$ cat src/rtl/soc_io_pkg.sv
// Shared constants for the memory-mapped IO port: register offsets,
// STATUS bit positions, debounce state encoding and address helpers.
package soc_io_pkg;

    localparam logic [3:0] OFS_OPR1   = 4'h0;
    localparam logic [3:0] OFS_OPR2   = 4'h4;
    localparam logic [3:0] OFS_RESULT = 4'h8;
    localparam logic [3:0] OFS_STATUS = 4'hC;

    localparam int unsigned STS_OPR1_CHG = 0;
    localparam int unsigned STS_OPR2_CHG = 1;
    localparam int unsigned STS_OPR1_CNT = 2;
    localparam int unsigned STS_OPR2_CNT = 3;

    typedef enum logic {
        ST_STABLE   = 1'b0,
        ST_COUNTING = 1'b1
    } db_state_e;

    // True when the upper address bits match the window base.
    function automatic logic in_window(input logic [27:0] addr_hi, input logic [27:0] base_hi);
        return (addr_hi == base_hi);
    endfunction

    // Word-aligned register offset from the word-select bits.
    function automatic logic [3:0] reg_ofs(input logic [1:0] sel);
        return {sel, 2'b00};
    endfunction

endpackage

$ cat src/rtl/io_debounce.sv
// Two-flop synchroniser followed by a per-bank debounce FSM. A new input
// value only commits after it has been seen unchanged for DEBOUNCE_CYCLES
// consecutive samples; any bounce restarts or abandons the count.
module io_debounce
    import soc_io_pkg::*;
#(
    parameter int WIDTH           = 8,
    parameter int DEBOUNCE_CYCLES = 50000,
    parameter int CNT_W           = 16
) (
    input  logic             clk,
    input  logic             reset,
    input  logic [WIDTH-1:0] din,
    output logic [WIDTH-1:0] db,
    output logic             chg,
    output logic             counting
);

    localparam logic [CNT_W-1:0] CNT_LAST = CNT_W'(DEBOUNCE_CYCLES - 1);
    localparam logic [CNT_W-1:0] CNT_ONE  = CNT_W'(1);
    localparam logic [CNT_W-1:0] CNT_ZERO = {CNT_W{1'b0}};

    logic [WIDTH-1:0] s1_r;
    logic [WIDTH-1:0] s2_r;
    logic [WIDTH-1:0] samp_r;
    logic [WIDTH-1:0] db_r;
    logic [CNT_W-1:0] cnt_r;
    logic [CNT_W-1:0] cnt_s;
    logic             chg_r;
    logic             commit_s;
    db_state_e        state_r;
    db_state_e        state_s;

    // Next-state logic: bounce back, restart on mid-count change, commit or count.
    always_comb begin
        state_s  = state_r;
        cnt_s    = cnt_r;
        commit_s = 1'b0;
        case (state_r)
            ST_STABLE: begin
                if (s2_r != db_r) begin
                    state_s = ST_COUNTING;
                    cnt_s   = CNT_ONE;
                end else begin
                    state_s = ST_STABLE;
                    cnt_s   = CNT_ZERO;
                end
            end
            ST_COUNTING: begin
                if (s2_r == db_r) begin
                    state_s = ST_STABLE;
                    cnt_s   = CNT_ZERO;
                end else if (s2_r != samp_r) begin
                    state_s = ST_COUNTING;
                    cnt_s   = CNT_ONE;
                end else if (cnt_r == CNT_LAST) begin
                    state_s  = ST_STABLE;
                    cnt_s    = CNT_ZERO;
                    commit_s = 1'b1;
                end else begin
                    state_s = ST_COUNTING;
                    cnt_s   = cnt_r + CNT_ONE;
                end
            end
            default: begin
                state_s = ST_STABLE;
                cnt_s   = CNT_ZERO;
            end
        endcase
    end

    // Synchroniser chain, FSM state, counter, committed value and change pulse.
    always_ff @(posedge clk) begin
        if (reset) begin
            s1_r    <= {WIDTH{1'b0}};
            s2_r    <= {WIDTH{1'b0}};
            samp_r  <= {WIDTH{1'b0}};
            db_r    <= {WIDTH{1'b0}};
            cnt_r   <= CNT_ZERO;
            chg_r   <= 1'b0;
            state_r <= ST_STABLE;
        end else begin
            s1_r    <= din;
            s2_r    <= s1_r;
            samp_r  <= s2_r;
            db_r    <= commit_s ? s2_r : db_r;
            cnt_r   <= cnt_s;
            chg_r   <= commit_s;
            state_r <= state_s;
        end
    end

    assign db       = db_r;
    assign chg      = chg_r;
    assign counting = (state_r == ST_COUNTING);

endmodule

$ cat src/rtl/soc_io_port.sv
// Memory-mapped IO responder beside DMEM: debounced switch banks with
// sticky change flags, and the CPU-written result driving LEDs/seg7.
module soc_io_port
    import soc_io_pkg::*;
#(
    parameter logic [31:0] IO_BASE         = 32'h0000_4000,
    parameter int          DEBOUNCE_CYCLES = 50000,
    parameter int          CNT_W           = 16
) (
    input  logic        clk,
    input  logic        reset,
    input  logic        we,
    input  logic [31:0] ask_addr,
    input  logic [31:0] fetch_addr,
    input  logic [31:0] wdata,
    output logic [31:0] rdata,
    output logic        hit,
    input  logic [7:0]  opr1_in,
    input  logic [7:0]  opr2_in,
    output logic [15:0] result
);

    logic [7:0]  opr1_db_s;
    logic [7:0]  opr2_db_s;
    logic        opr1_chg_s;
    logic        opr2_chg_s;
    logic        opr1_cnt_s;
    logic        opr2_cnt_s;
    logic [15:0] result_r;
    logic [1:0]  flag_r;
    logic [1:0]  clr_s;
    logic        result_we_s;
    logic [31:0] status_s;
    logic        unused_s;

    io_debounce #(.WIDTH(8), .DEBOUNCE_CYCLES(DEBOUNCE_CYCLES), .CNT_W(CNT_W)) u_opr1 (
        .clk      (clk),
        .reset    (reset),
        .din      (opr1_in),
        .db       (opr1_db_s),
        .chg      (opr1_chg_s),
        .counting (opr1_cnt_s)
    );

    io_debounce #(.WIDTH(8), .DEBOUNCE_CYCLES(DEBOUNCE_CYCLES), .CNT_W(CNT_W)) u_opr2 (
        .clk      (clk),
        .reset    (reset),
        .din      (opr2_in),
        .db       (opr2_db_s),
        .chg      (opr2_chg_s),
        .counting (opr2_cnt_s)
    );

    // Write decode: RESULT load enable and STATUS write-one-to-clear mask.
    always_comb begin
        result_we_s = 1'b0;
        clr_s       = 2'b00;
        if (we && in_window(ask_addr[31:4], IO_BASE[31:4])) begin
            result_we_s = (reg_ofs(ask_addr[3:2]) == OFS_RESULT);
            clr_s       = (reg_ofs(ask_addr[3:2]) == OFS_STATUS) ?
                          {wdata[STS_OPR2_CHG], wdata[STS_OPR1_CHG]} : 2'b00;
        end else begin
            result_we_s = 1'b0;
            clr_s       = 2'b00;
        end
    end

    // Result register and sticky change flags; a set beats a same-cycle clear.
    always_ff @(posedge clk) begin
        if (reset) begin
            result_r <= 16'h0000;
            flag_r   <= 2'b00;
        end else begin
            result_r <= result_we_s ? wdata[15:0] : result_r;
            flag_r   <= (flag_r & ~clr_s) | {opr2_chg_s, opr1_chg_s};
        end
    end

    // Combinational read mux on fetch_addr; reads have no side effects.
    always_comb begin
        status_s = 32'h0000_0000;
        status_s[STS_OPR1_CHG] = flag_r[0];
        status_s[STS_OPR2_CHG] = flag_r[1];
        status_s[STS_OPR1_CNT] = opr1_cnt_s;
        status_s[STS_OPR2_CNT] = opr2_cnt_s;
        hit   = in_window(fetch_addr[31:4], IO_BASE[31:4]);
        rdata = 32'h0000_0000;
        if (hit) begin
            case (reg_ofs(fetch_addr[3:2]))
                OFS_OPR1:   rdata = {24'h00_0000, opr1_db_s};
                OFS_OPR2:   rdata = {24'h00_0000, opr2_db_s};
                OFS_RESULT: rdata = {16'h0000, result_r};
                OFS_STATUS: rdata = status_s;
                default:    rdata = 32'h0000_0000;
            endcase
        end else begin
            rdata = 32'h0000_0000;
        end
    end

    assign result   = result_r;
    assign unused_s = ^{ask_addr[1:0], fetch_addr[1:0], wdata[31:16]};

endmodule

$ cat config.mk
export PLATFORM = asap7
export DESIGN_NAME = soc_io_port
export DESIGN_NICKNAME = d
export VERILOG_FILES = /design/src/rtl/soc_io_pkg.sv /design/src/rtl/io_debounce.sv /design/src/rtl/soc_io_port.sv
export SDC_FILE = /design/constraint.sdc
export NUM_CORES = 1
export LEC_CHECK = 0
export BUFFER_PORTS_ARGS = -buffer_cell BUFx2_ASAP7_75t_R
export CORE_MARGIN = 0.75
export CORE_UTILIZATION = 38
export CORNER = BC
export CTS_BUF_LIST = BUFx4_ASAP7_75t_R BUFx8_ASAP7_75t_R BUFx16f_ASAP7_75t_R
export DETAILED_ROUTE_END_ITERATION = 8
export PLACE_DENSITY_LB_ADDON = 0.08
export RECOVER_POWER = 50
export SYNTH_ARGS = -nofsm -noshare
export SYNTH_HDL_FRONTEND = slang
export SYNTH_SLANG_ARGS = --single-unit
$ cat constraint.sdc
# times in ps, capacitances in fF
create_clock -name clk -period 220 [get_ports clk]
set_input_delay 33 -clock clk [delete_from_list [all_inputs] [get_ports clk]]
set_output_delay 33 -clock clk [all_outputs]
set_load 1 [all_outputs]
# Yosys cells after proc, flatten, opt, wreduce, memory -nomap -nowiden

Index checks and enable logic that the tools add are counted.

Input bits: 115
Register bits after elaboration: 118
Word-level logic and storage cells: 73

Equality and inequality tests: 15
Add/subtract/negate cells: 2
Bitwise logic cells: 5
Reductions and logical operators: 2
Multiplexer cells: 33

Operator list:

| cell                    | count |
|---|---|
| $pmux W32 S4            | 1 |
| $mux W16                | 6 |
| $pmux W16 S2            | 2 |
| $eq A28 B11 Y1 const B  | 2 |
| $add A16 B1 Y16 const B | 2 |
| $eq A16 B16 Y1 const B  | 2 |
| $mux W32                | 1 |
| $ne A8 B8 Y1            | 4 |
| $mux W1                 | 19 |
| $eq A8 B8 Y1            | 2 |
| $eq A2 B2 Y1 const B    | 4 |
| $mux W2                 | 2 |
| $pmux W1 S2             | 2 |
| $and A2 B2 Y2           | 1 |
| $eq A2 B1 Y1 const B    | 1 |
| $logic_not A2 Y1        | 1 |
| $not A1 Y1              | 2 |
| $not A2 Y2              | 1 |
| $or A2 B2 Y2            | 1 |
| $logic_and A1 B1 Y1     | 1 |

# Longest topological paths before layout

Gate-level depths: netlist of run 1.

Depth after elaboration: 6
Depth in mapped cells: 7
Gate-level depth less buffers: 5

# Hierarchy

A second synthesis of run 1 with hierarchy kept.

Cell total of the unflattened synthesis: 581
Area, all modules: 78.382 um2

By module, submodules not included:

| module      | sequential area each (um2) | cells each | area an instance (um2) | instances |
|---|---|---|---|---|
| io_debounce | 14.580                     | 200        | 29.306                 | 2 |
| soc_io_port | 5.249                      | 181        | 19.770                 | 1 |

# Least setup slack after synthesis of run 1

Ideal clock, no wire load.

Path kind: register to register
Start point: register u_opr1.cnt_r[0]
End point: register u_opr1.cnt_r[15]
Arrival time: 216.4 ps
Library setup time: 14.9 ps
Required time: 205.1 ps
Buffers on the path: 0
Period minus slack after synthesis: 231.3 ps
Path slack: -11.3 ps
Stages on the path, launching flop included: 6
Cell sequence: DFFHQNx1 OR5x2 OR5x2 OR5x1 XOR2x2 AND2x4

Word-level cells in the longest chain between the ends: 5
Elaborated cells on any way between the ends: 6
Those cells by class: add/sub: 1; eq/ne: 1; mux: 4

Ends and longest elaborated chain:

| what                                              | line                                 | text |
|---|---|---|
| from (decl)                                       | io_debounce.sv:27                    | `logic [CNT_W-1:0] cnt_r;` |
| from (signal assigned)                            | io_debounce.sv:87                    | `cnt_r <= cnt_s;` |
| $add A16 B1 Y16 or $eq A16 B16 Y1 (tied branches) | io_debounce.sv:62, io_debounce.sv:56 |  |
| $mux W16 *                                        | io_debounce.sv:56                    | `end else if (cnt_r == CNT_LAST) begin` |
| $mux W16 *                                        | io_debounce.sv:53                    | `end else if (s2_r != samp_r) begin` |
| $mux W16 *                                        | io_debounce.sv:50                    | `if (s2_r == db_r) begin` |
| $pmux W16 S2 *                                    | io_debounce.sv:39                    | `case (state_r)` |

Every way passes the cells marked *; elsewhere a longest branch is shown, timed or not.
A chain may end at the register's enable or synchronous reset.

# Final worst setup path of run 1

Start point: input fetch_addr[24]
End point: output rdata[2]

Word-level cells in the longest chain between the ends: 2

Ends and longest elaborated chain:

| what           | line              | text |
|---|---|---|
| from (decl)    | soc_io_port.sv:14 | `input logic [31:0] fetch_addr,` |
| $eq A28 B11 Y1 | soc_io_pkg.sv:22  | `return (addr_hi == base_hi);` |
| $mux W32       | soc_io_port.sv:88 | `if (hit) begin` |
| to (decl)      | soc_io_port.sv:16 | `output logic [31:0] rdata,` |

Every way passes these cells.

==> results.toml, run 1 <==
[yosys]
synthAdderAreaFrac = 0
synth_cells = 573
synthSimpleGateAreaFrac = 0.322
synth_compound_area_frac = 0.0925
netlist_area_sq_um = 78.1
ys_seq_elements = 118
seq_area_frac_synth = 0.440
syn_area_per_cell_sq_um = 0.136
yosysUniqueCellTypes = 35
synth-xor-area-share = 0.0739
synth_comb_area_leader = "simple AND/OR/NAND/NOR gates"
ys_warn_count = 1

[drt]
routed-wl-m4_microns = 138
routedWlPerCell_microns = 1.69
dr_total_vias = 5777
m2_length_microns = 635
ant_nets = 0
wl_microns = 1580
first_pass_iters = 4
dr_wl_m3_microns = 748
drc = 0
vias_per_cell = 6.19
drtIter0Drc = 188

[timing]
setup_ws_ps = -8.60
slew_viol_final = 0
slew_headroom = 0.357
fmaxAchievable_mhz = 4370
worstMarginPinSlew_ps = 206
finalCritPeriodShare = 1.04
whs_ps = 2.11
finClkSkew_ps = 8.69
min_period_ps = 229
rsz0062_at_grt = "true"
hold_viol_final = 0
setup_viol = 16

[power]
power_density_mw_per_mm2 = 22500
switching_share = 0.222
ir_drop_v = 0.00748
power.switching_uw = 528
power.leakage_uw = 0.0707
p_int_uw = 1850
seqPwrFrac = 0.353
p_clk_frac = 0.569
power_frac_comb = 0.077

[final_layout]
syn_to_final_growth_pct = 35.3
drive_above_1_share = 0.496
final_nets = 931
fin_area_sq_um = 106
insertedDiodeCount = 0
stdcell_count = 933
fill_cells = 1025

[outcome]
violations = "negative setup slack"
status = "finished, violations left"

[die]
dieArea_sq_um = 251
die_y_microns = 15.8
start_util = 0.389
rows = 52
coreArea_sq_um = 201
die_w_microns = 15.8
io_pins = 164

[flow_run]
cap_violations = 0

[placed_design]
dp_cells = 812
place_hpwl_microns = 1160
placed_area_sq_um = 91.1
gp_congestion = 0.537
io_buffers = 127

[clock_network]
clk_path_buf_depth = 2
cts_buffers = 17
clk_pin_slew_worst_paths_ps = 11
cts-root-buf = "BUFx4"
tritoncts = "done"
cts_max_level = 4
clock_latency_ps = 80
cts.sinks = 118

[global_routing]
grt_max_degree = 57
grt_pass1_wl_microns = 2540
grt_usage = 0.0791
grt_pass1_vias = 5549
grt-ovfl-total = 0

[worst_setup_path]
cp.required_ps = 187
cp-end-kind = "output pin"
worstSetupPathType = "in2out"
cp-start-kind = "input port"
crit_fanout = 8
worstPathArrival_ps = 196

[min_path]
hold_path.class = "in2reg"
per-stage QoR:
step                power (uW)   util  setup TNS, ps  setup WS (ps)
floorplan                  966      -          -8.55          -8.55
global placement          1010  0.453           -255          -17.6
detailed placement        1010  0.453           -295          -19.9
CTS                       2390  0.522           -109          -12.5
global route              2430  0.526           -167          -12.8
finish                    2380  0.526          -95.2          -8.60
logic make-up (layout without fill, tap and decap cells):
logic type	after synthesis	after routing
AO/OA/AOI/OAI	63	63
AND/OR/NAND/NOR	261	262
XOR/XNOR	36	36
other	1	16
buffers and inverters	94	334
flip-flops	118	118
state kept, by name, summed over array words and instances, names as in the netlist:
signal,count
result,16
u_opr1.cnt_r,16
u_opr2.cnt_r,16
u_opr1.db,8
u_opr1.s1_r,8
u_opr1.s2_r,8
u_opr1.samp_r,8
u_opr2.db,8
u_opr2.s1_r,8
u_opr2.s2_r,8
u_opr2.samp_r,8
flag_r,2
u_opr1.chg,1
u_opr1.counting,1
u_opr2.chg,1
u_opr2.counting,1
critical path, stage by stage:
cell,delay (ps)
BUFx6f,9
OR4x1,25
OR5x1,26
OR5x1,41
NOR3x1,14
BUFx6f,17
OA21x2,16
BUFx3,12
power by group through the flow:
stage,Sequential [uW],Combinational (uW),Clock [uW]
CTS,839,180,1370
floorplan,863,103,0
global route,839,193,1400
detailed placement,862,150,0
finish,839,184,1350
global placement,862,149,0
metal layers:
layer  part of all wire  global-route usage
M2                 0.40               0.174
M3                 0.47               0.156
M4                0.087              0.0306
M5                0.037              0.0267
M6                    0                   0
M7                    0                   0
layout make-up:
| type | count | area, sq um | share of cell area |
|---|---|---|---|
| multi-input combinational | 361 | 38.3 | 0.362 |
| sequential | 118 | 34.4 | 0.326 |
| timing repair buffer | 251 | 19.3 | 0.183 |
| clock buffer | 22 | 6.62 | 0.0626 |
| tap | 104 | 3.03 | 0.0287 |
| inverter | 51 | 2.23 | 0.0211 |
| clock inverter | 10 | 1.12 | 0.0106 |
| tie | 16 | 0.700 | 0.00662 |
Yosys cell counts (all sizes together):
| cell | instances | area (sq um) |
|---|---|---|
| OR4 | 39 | 4.02 |
| AO21 | 9 | 0.787 |
| AO222 | 1 | 0.175 |
| BUF | 43 | 3.32 |
| NAND3 | 1 | 0.160 |
| AO32 | 4 | 0.467 |
| NOR3 | 4 | 0.904 |
| AO221 | 1 | 0.146 |
| AO211 | 1 | 0.233 |
| OR2 | 14 | 1.25 |
| INV | 51 | 2.23 |
| TIELO | 1 | 0.0437 |
| OA21 | 8 | 0.816 |
| XNOR2 | 19 | 3.05 |
| OAI21 | 12 | 1.40 |
| OA211 | 26 | 3.03 |
| XOR2 | 17 | 2.73 |
| NAND2 | 42 | 3.67 |
| DFFHQN | 118 | 34.4 |
| AND4 | 18 | 1.84 |
| AND3 | 33 | 2.89 |
| AND2 | 30 | 2.68 |
| OR3 | 18 | 1.71 |
| AND5 | 1 | 0.117 |
| AOI211 | 1 | 0.175 |
| OR5 | 18 | 2.13 |
| NOR2 | 43 | 3.76 |
final timing paths:
path | from | to | slack [ps] | cells past startpoint
worst max register to register | u_opr1.s2_r[7] | u_opr1.db[6] | 6 | 5
worst min register to register | u_opr1.s1_r[3] | u_opr1.s2_r[3] | 29 | 1
worst max-delay path | fetch_addr[24] | rdata[2] | -9 | 8
worst min-delay path | wdata[7] | result[7] | 2 | 4
cells in the final DEF (no fill, tap or decap), types with 3 or more instances in the layout:
master    Yosys  routed
BUFx3         3      49
NAND2x1      42      42
OR4x2         3       4
NOR3x1        2       3
OAI21x1      12      12
BUFx6f        2       4
INVx5         0       4
OR2x2        13      13
OR5x1        16      16
AND3x1       33      33
NOR2x1       43      43
AO32x1        4       4
AO21x1        9       9
TIELOx1       1      16
XOR2x2       17      17
OR3x4         3       3
INVx2         0       3
OR4x1        36      35
XNOR2x2      19      19
AND2x2       29      29
BUFx2        38     198
OA21x2        8       8
OA211x2      26      26
DFFHQNx1    118     117
AND4x1       18      18
BUFx16f       0      20
INVx1        51      51
OR3x1        15      15
what timing repair did:
| item | in CTS | in global routing |
|---|---|---|
| setup buffers | 1 | 1 |
| pin swaps | 8 | 0 |
| resized for setup | 24 | 0 |
| cloned | 1 | 0 |
| endpoints found under the hold margin | 65 | 11 |
| hold buffers | 75 | 11 |
| endpoints found under the setup margin | 20 | 17 |
Note: power is estimated with default switching activity, not from simulation.
==> inputs of run 2 (changes only) <==
Clock period 220 ps to 240 ps, I/O delays scaled along.
==> run 2 against run 1 <==
The flow now finishes without violations. Via count is 1.1% lower. Utilization shrank 1.3 points. Die area unchanged. Critical path depth fell by 1. Critical path type unchanged. Critical endpoint is now rdata[14]. Largest cell class unchanged. Largest power group unchanged.
==> results.toml, run 2 (same netlist as run 1, synthesis figures left out) <==
[drt]
drtIter0Drc = 124
ant_nets = 0
routedWlPerCell_microns = 1.74
first_pass_iters = 3
drc = 0
vias_per_cell = 6.33
wl_microns = 1570
dr_total_vias = 5712

[clock_network]
clk_pin_slew_worst_paths_ps = 11
post-cts-setup-buffers = 0
cts_buffers = 17
tritoncts = "done"
cts_max_level = 4
clock_latency_ps = 80
cts-root-buf = "BUFx4"
clk_path_buf_depth = 2
cts.sinks = 118

[power]
power_density_mw_per_mm2 = 21000
power.leakage_uw = 0.0665
ir_drop_v = 0.00585

[global_routing]
grt_pass1_vias = 5453
busiest_layer = "M2"
grt_pass1_wl_microns = 2490
grt_usage = 0.0773
grtUsagem4 = 0.0271
grt-ovfl-total = 0
grt_max_degree = 57
use_m3 = 0.156
m2_usage = 0.168

[die]
die_w_microns = 15.8
die_y_microns = 15.8
coreArea_sq_um = 201
start_util = 0.389
dieArea_sq_um = 251
io_pins = 164
rows = 52

[worst_setup_path]
crit_family = "simple AND/OR/NAND/NOR gates"
crit_fanout = 9
worstPathArrival_ps = 201
cp-end-kind = "output pin"
critical_path_buf_inv_count = 2
cp-start-kind = "input port"
path_common_cell = "BUFx2"
crit_path_cell_trace = "BUFx2 > OR4x1 > OR5x1 > OR5x2 > NOR3x2 > AND3x1 > BUFx2"
slowest_stage = "OR5x2"
worstSetupPathType = "in2out"
critPathMaxStageDelay_ps = 44
cp.required_ps = 204

[placed_design]
dp_cells = 794
io_buffers = 127
place_hpwl_microns = 1150
gp_congestion = 0.533

[outcome]
status = "finished clean"

[final_layout]
insertedDiodeCount = 0
utilization = 0.513
drive_above_1_share = 0.477
stdcell_count = 903
fill_cells = 1064
final_common_cell = "BUFx2"
layout_common_cells = "204 x BUFx2, 118 x DFFHQNx1, 51 x INVx1, 43 x NOR2x1, 42 x NAND2x1"
syn_to_final_growth_pct = 31.8
final_nets = 901

[timing]
hold_viol_final = 0
slew_headroom = 0.242
whs_ps = 3.66
finalCritPeriodShare = 0.988
finClkSkew_ps = 7.84
slew_viol_final = 0
worstMarginPinSlew_ps = 243
min_period_ps = 237
setup_tns_ps = 0
fmaxAchievable_mhz = 4220
setup_viol = 0

[flow_run]
cap_violations = 0

[min_path]
hold_path.class = "in2reg"
## run 2: changes by cell type in the layout (fill, tap and decap cells not counted), sizes merged
cell     previous run  this run
CKINVDC             1         2
BUF               273       241
INV                60        61
## run 2: layer usage
metal	up-vias	wire (microns)
M4	69	117
M2	3002	649
M5	0	59
M3	266	747
M6	0	0
M7	-	0
M1	2375	-
## run 2: cell type report
type | instances | area [sq um] | share of cell area
Clock inverter | 12 | 1.66 | 0.0161
Timing Repair Buffer | 221 | 16.4 | 0.159
Sequential cell | 118 | 34.4 | 0.334
Multi-Input combinational cell | 361 | 38.4 | 0.373
Inverter | 51 | 2.23 | 0.0216
Clock buffer | 20 | 6.20 | 0.0601
Tap cell | 104 | 3.03 | 0.0294
Tie cell | 16 | 0.700 | 0.00679
## run 2: worst min-delay path, stage by stage
cell and delay [ps]:
BUFx2 11, BUFx2 12, BUFx2 12, AND2x2 12, BUFx2 12
## run 2: stage by stage
step	power, uW	instance area [sq um]	setup slack, ps
floorplan	885	78.8	8.67
global placement	924	89.5	-4.47
detailed placement	925	89.5	-5.65
CTS	2180	103	0.117
global route	2210	103	-0.412
finish	2160	103	2.78
## run 2: what timing repair did
item / 4_1_cts / 5_1_grt
pin swaps: 3 / 1
hold endpoints to repair: 59 / 0
cloned: 1 / 0
gates resized for setup: 3 / 2
endpoints found under the setup margin: 16 / 7
hold buffers: 76 / 0
## run 2: report_power, final
group / switching (uW) / leakage (uW) / total [uW] / internal (uW)
Clock: 428 / 0.00727 / 1230 / 803
Combinational: 69.3 / 0.0399 / 161 / 91.9
Sequential: 12.1 / 0.0193 / 769 / 757
Total: 510 / 0.0665 / 2160 / 1650
## run 2: worst paths after layout
kind | startpoint | end | slack (ps) | depth (start not counted)
setup / recovery | fetch_addr[29] | rdata[14] | 3 | 7
hold / removal | opr1_in[0] | u_opr1.s1_r[0] | 4 | 5
setup reg to reg | u_opr1.cnt_r[2] | u_opr1.db[0] | 10 | 5
hold reg to reg | u_opr1.s1_r[3] | u_opr1.s2_r[3] | 29 | 1
==> inputs of run 3 (changes only) <==
Settings changed: ABC_AREA from default to 1.
==> run 3 against run 2 <==
Register-to-register slack better by 11 ps. Critical path depth shrank 2. Cell area up 10%. Global-route usage down 0.46 points. Utilization fell by 1.8 points. Fmax up 2.7%.
==> results.toml, run 3 <==
[outcome]
status = "finished clean"

[yosys]
ys_seq_elements = 118
synth.most_common_cell = "DFFHQNx1"
seq_area_frac_synth = 0.391
synth_comb_area_leader = "simple AND/OR/NAND/NOR gates"
synthSimpleGateAreaFrac = 0.354
synthAdderAreaFrac = 0
synthTopCellsByCount = "118 x DFFHQNx1, 88 x NOR2x1, 86 x INVx1, 44 x NAND2x1, 41 x AND2x2"
synthTopCellsByArea = "DFFHQNx1 39%, NOR2x1 8.7%, NAND3x1 6.6%"
yosysUniqueCellTypes = 30
synth-xor-area-share = 0.0820
ys.flop_type = "DFFHQNx1"
syn_area_per_cell_sq_um = 0.135
synth_cells = 653
ys_warn_count = 1
netlist_area_sq_um = 88.0
synth-async-reset-ratio = 0
synth_compound_area_frac = 0.0981
yosysTopAreaCellShare = 0.391
yosys.area.top_type = "DFFHQNx1"

[die]
coreArea_sq_um = 229
start_util = 0.384
dieArea_sq_um = 279
io_pins = 164
die_y_microns = 16.7
die_w_microns = 16.7
rows = 56

[placed_design]
placed_area_sq_um = 99.3
gp_congestion = 0.542
dp_worst_setup_slack_ps = 29.1
place_hpwl_microns = 1180
io_buffers = 127

[drt]
ant_nets = 0
drtIter0Drc = 53
first_pass_iters = 3
vias_per_cell = 5.81
routedWlPerCell_microns = 1.58
drc = 0
wl_microns = 1600
dr_total_vias = 5875

[worst_setup_path]
cp-start-kind = "flop"
slowest_stage = "DFFHQNx1"
crit_path_cell_trace = "INVx1 > AO22x1 > AO21x1 > AND2x2 > BUFx2"
reg2regPathDepth = 8
critical_path_buf_inv_count = 2
critPathMaxStageDelay_ps = 45
cp-end-kind = "output pin"
worstSetupPathType = "reg2out"
cp.required_ps = 204
crit_fanout = 3
worstPathArrival_ps = 195
rrSetupSlack_ps = 20
reg2reg_from = "u_opr2.s2_r[4]"
timing.rr.end = "u_opr2.cnt_r[14]"
crit_family = "flip-flops"

[timing]
rsz0062_at_grt = "false"
worstMarginPinSlew_ps = 279
finClkSkew_ps = 8.88
slew_viol_final = 0
setup_tns_ps = 0
min_period_ps = 231
hold_viol_final = 0
slew_headroom = 0.128
fmaxAchievable_mhz = 4330
whs_ps = 2.26
setup_ws_ps = 8.92
finalCritPeriodShare = 0.963
setup_viol = 0

[min_path]
hold_path.startpoint = "wdata[15]"
hold_path.class = "in2reg"
min_path_cells = 5
min_to = "result[15]"

[final_layout]
layout_common_cells = "228 x BUFx2, 118 x DFFHQNx1, 88 x NOR2x1, 87 x INVx1, 44 x NAND2x1"
final_nets = 1003
fill_cells = 1175
final_common_cell = "BUFx2"
drive_above_1_share = 0.429
insertedDiodeCount = 0
syn_to_final_growth_pct = 29.1
fin_area_sq_um = 114

[global_routing]
grt_pass1_vias = 6028
grt-ovfl-total = 0
grt_usage = 0.0728
grt_pass1_wl_microns = 2630
grt_max_degree = 59

[power]
power.leakage_uw = 0.0703
ir_drop_v = 0.00791
power_density_mw_per_mm2 = 19100

[flow_run]
cap_violations = 0

[clock_network]
cts-root-buf = "BUFx4"
clk_pin_slew_worst_paths_ps = 10
clock_latency_ps = 82
tritoncts = "done"
cts.sinks = 118
post-cts-setup-buffers = 0
clk_path_buf_depth = 2
cts_buffers = 17
cts_max_level = 4
## run 3: changes by cell type after synthesis, sizes merged, moves of 24 or more
cell,change
NOR2,+60
NAND3,+36
AOI21,+30
INV,+38
OR4,-24
OA211,-26
## run 3: logic make-up (layout without fill, tap and decap cells)
group           after synthesis  after routing
simple gates                293            293
buf+inv                     121            353
flops                       118            118
compound gates               75             75
xor+xnor                     45             45
other cells                   1             16
## run 3: routing by layer
metal  part of all wire  wire [microns]  track usage  vias up
M3                 0.50             802        0.154      226
M6                    0               0            0        0
M7                    0               0            0        -
M1                    -               -            -     2508
M2                 0.39             625        0.147     3039
M5                0.046              73       0.0273        0
M4                0.060              96       0.0248      102
## run 3: worst min-delay path, cell delays in order
cell and delay [ps]:
BUFx2 11, BUFx2 12, BUFx2 13, NAND3x1 10
AOI21x1 8
## run 3: final cells by class
| class | count | area, sq um | share of cell area |
|---|---|---|---|
| inverter | 89 | 3.94 | 0.0347 |
| tap | 112 | 3.27 | 0.0288 |
| sequential | 118 | 34.4 | 0.303 |
| tie | 16 | 0.700 | 0.00616 |
| clock buffer | 23 | 6.58 | 0.0579 |
| clock inverter | 8 | 0.685 | 0.00603 |
| timing repair buffer | 233 | 17.1 | 0.150 |
| multi-input combinational | 413 | 47.0 | 0.413 |
## run 3: per-stage QoR
step,total power (uW),utilization,instances
floorplan,905,-,668
global placement,946,0.433,883
detailed placement,948,0.433,883
CTS,2190,0.495,1009
global route,2220,0.495,1012
finish,2170,0.495,1012
## run 3: power breakdown
| part | switching, uW | total [uW] | leakage [uW] | internal [uW] |
|---|---|---|---|---|
| registers | 13.1 | 770 | 0.0193 | 757 |
| clock network | 390 | 1210 | 0.00708 | 820 |
| logic | 91.7 | 189 | 0.0440 | 97.4 |
| total | 494 | 2170 | 0.0703 | 1670 |
## run 3: worst max-delay path by stage
stage                               start              end  slack, ps  depth (start not counted)
after CTS                    u_opr2.db[6]         rdata[6]          4                          5
after global routing         u_opr1.db[7]         rdata[7]        0.8                          5
after floorplan           u_opr1.cnt_r[0]  u_opr1.cnt_r[4]         41                         10
final                        u_opr2.db[6]         rdata[6]          9                          5
after detailed placement   u_opr2.s2_r[5]  u_opr2.cnt_r[6]         29                          8
after global placement     u_opr2.s2_r[5]  u_opr2.cnt_r[6]         31                          8
## run 3: repair_timing
item	in CTS	in global routing
gates resized for setup	0	0
hold buffers	95	3
endpoints found under the hold margin	53	3
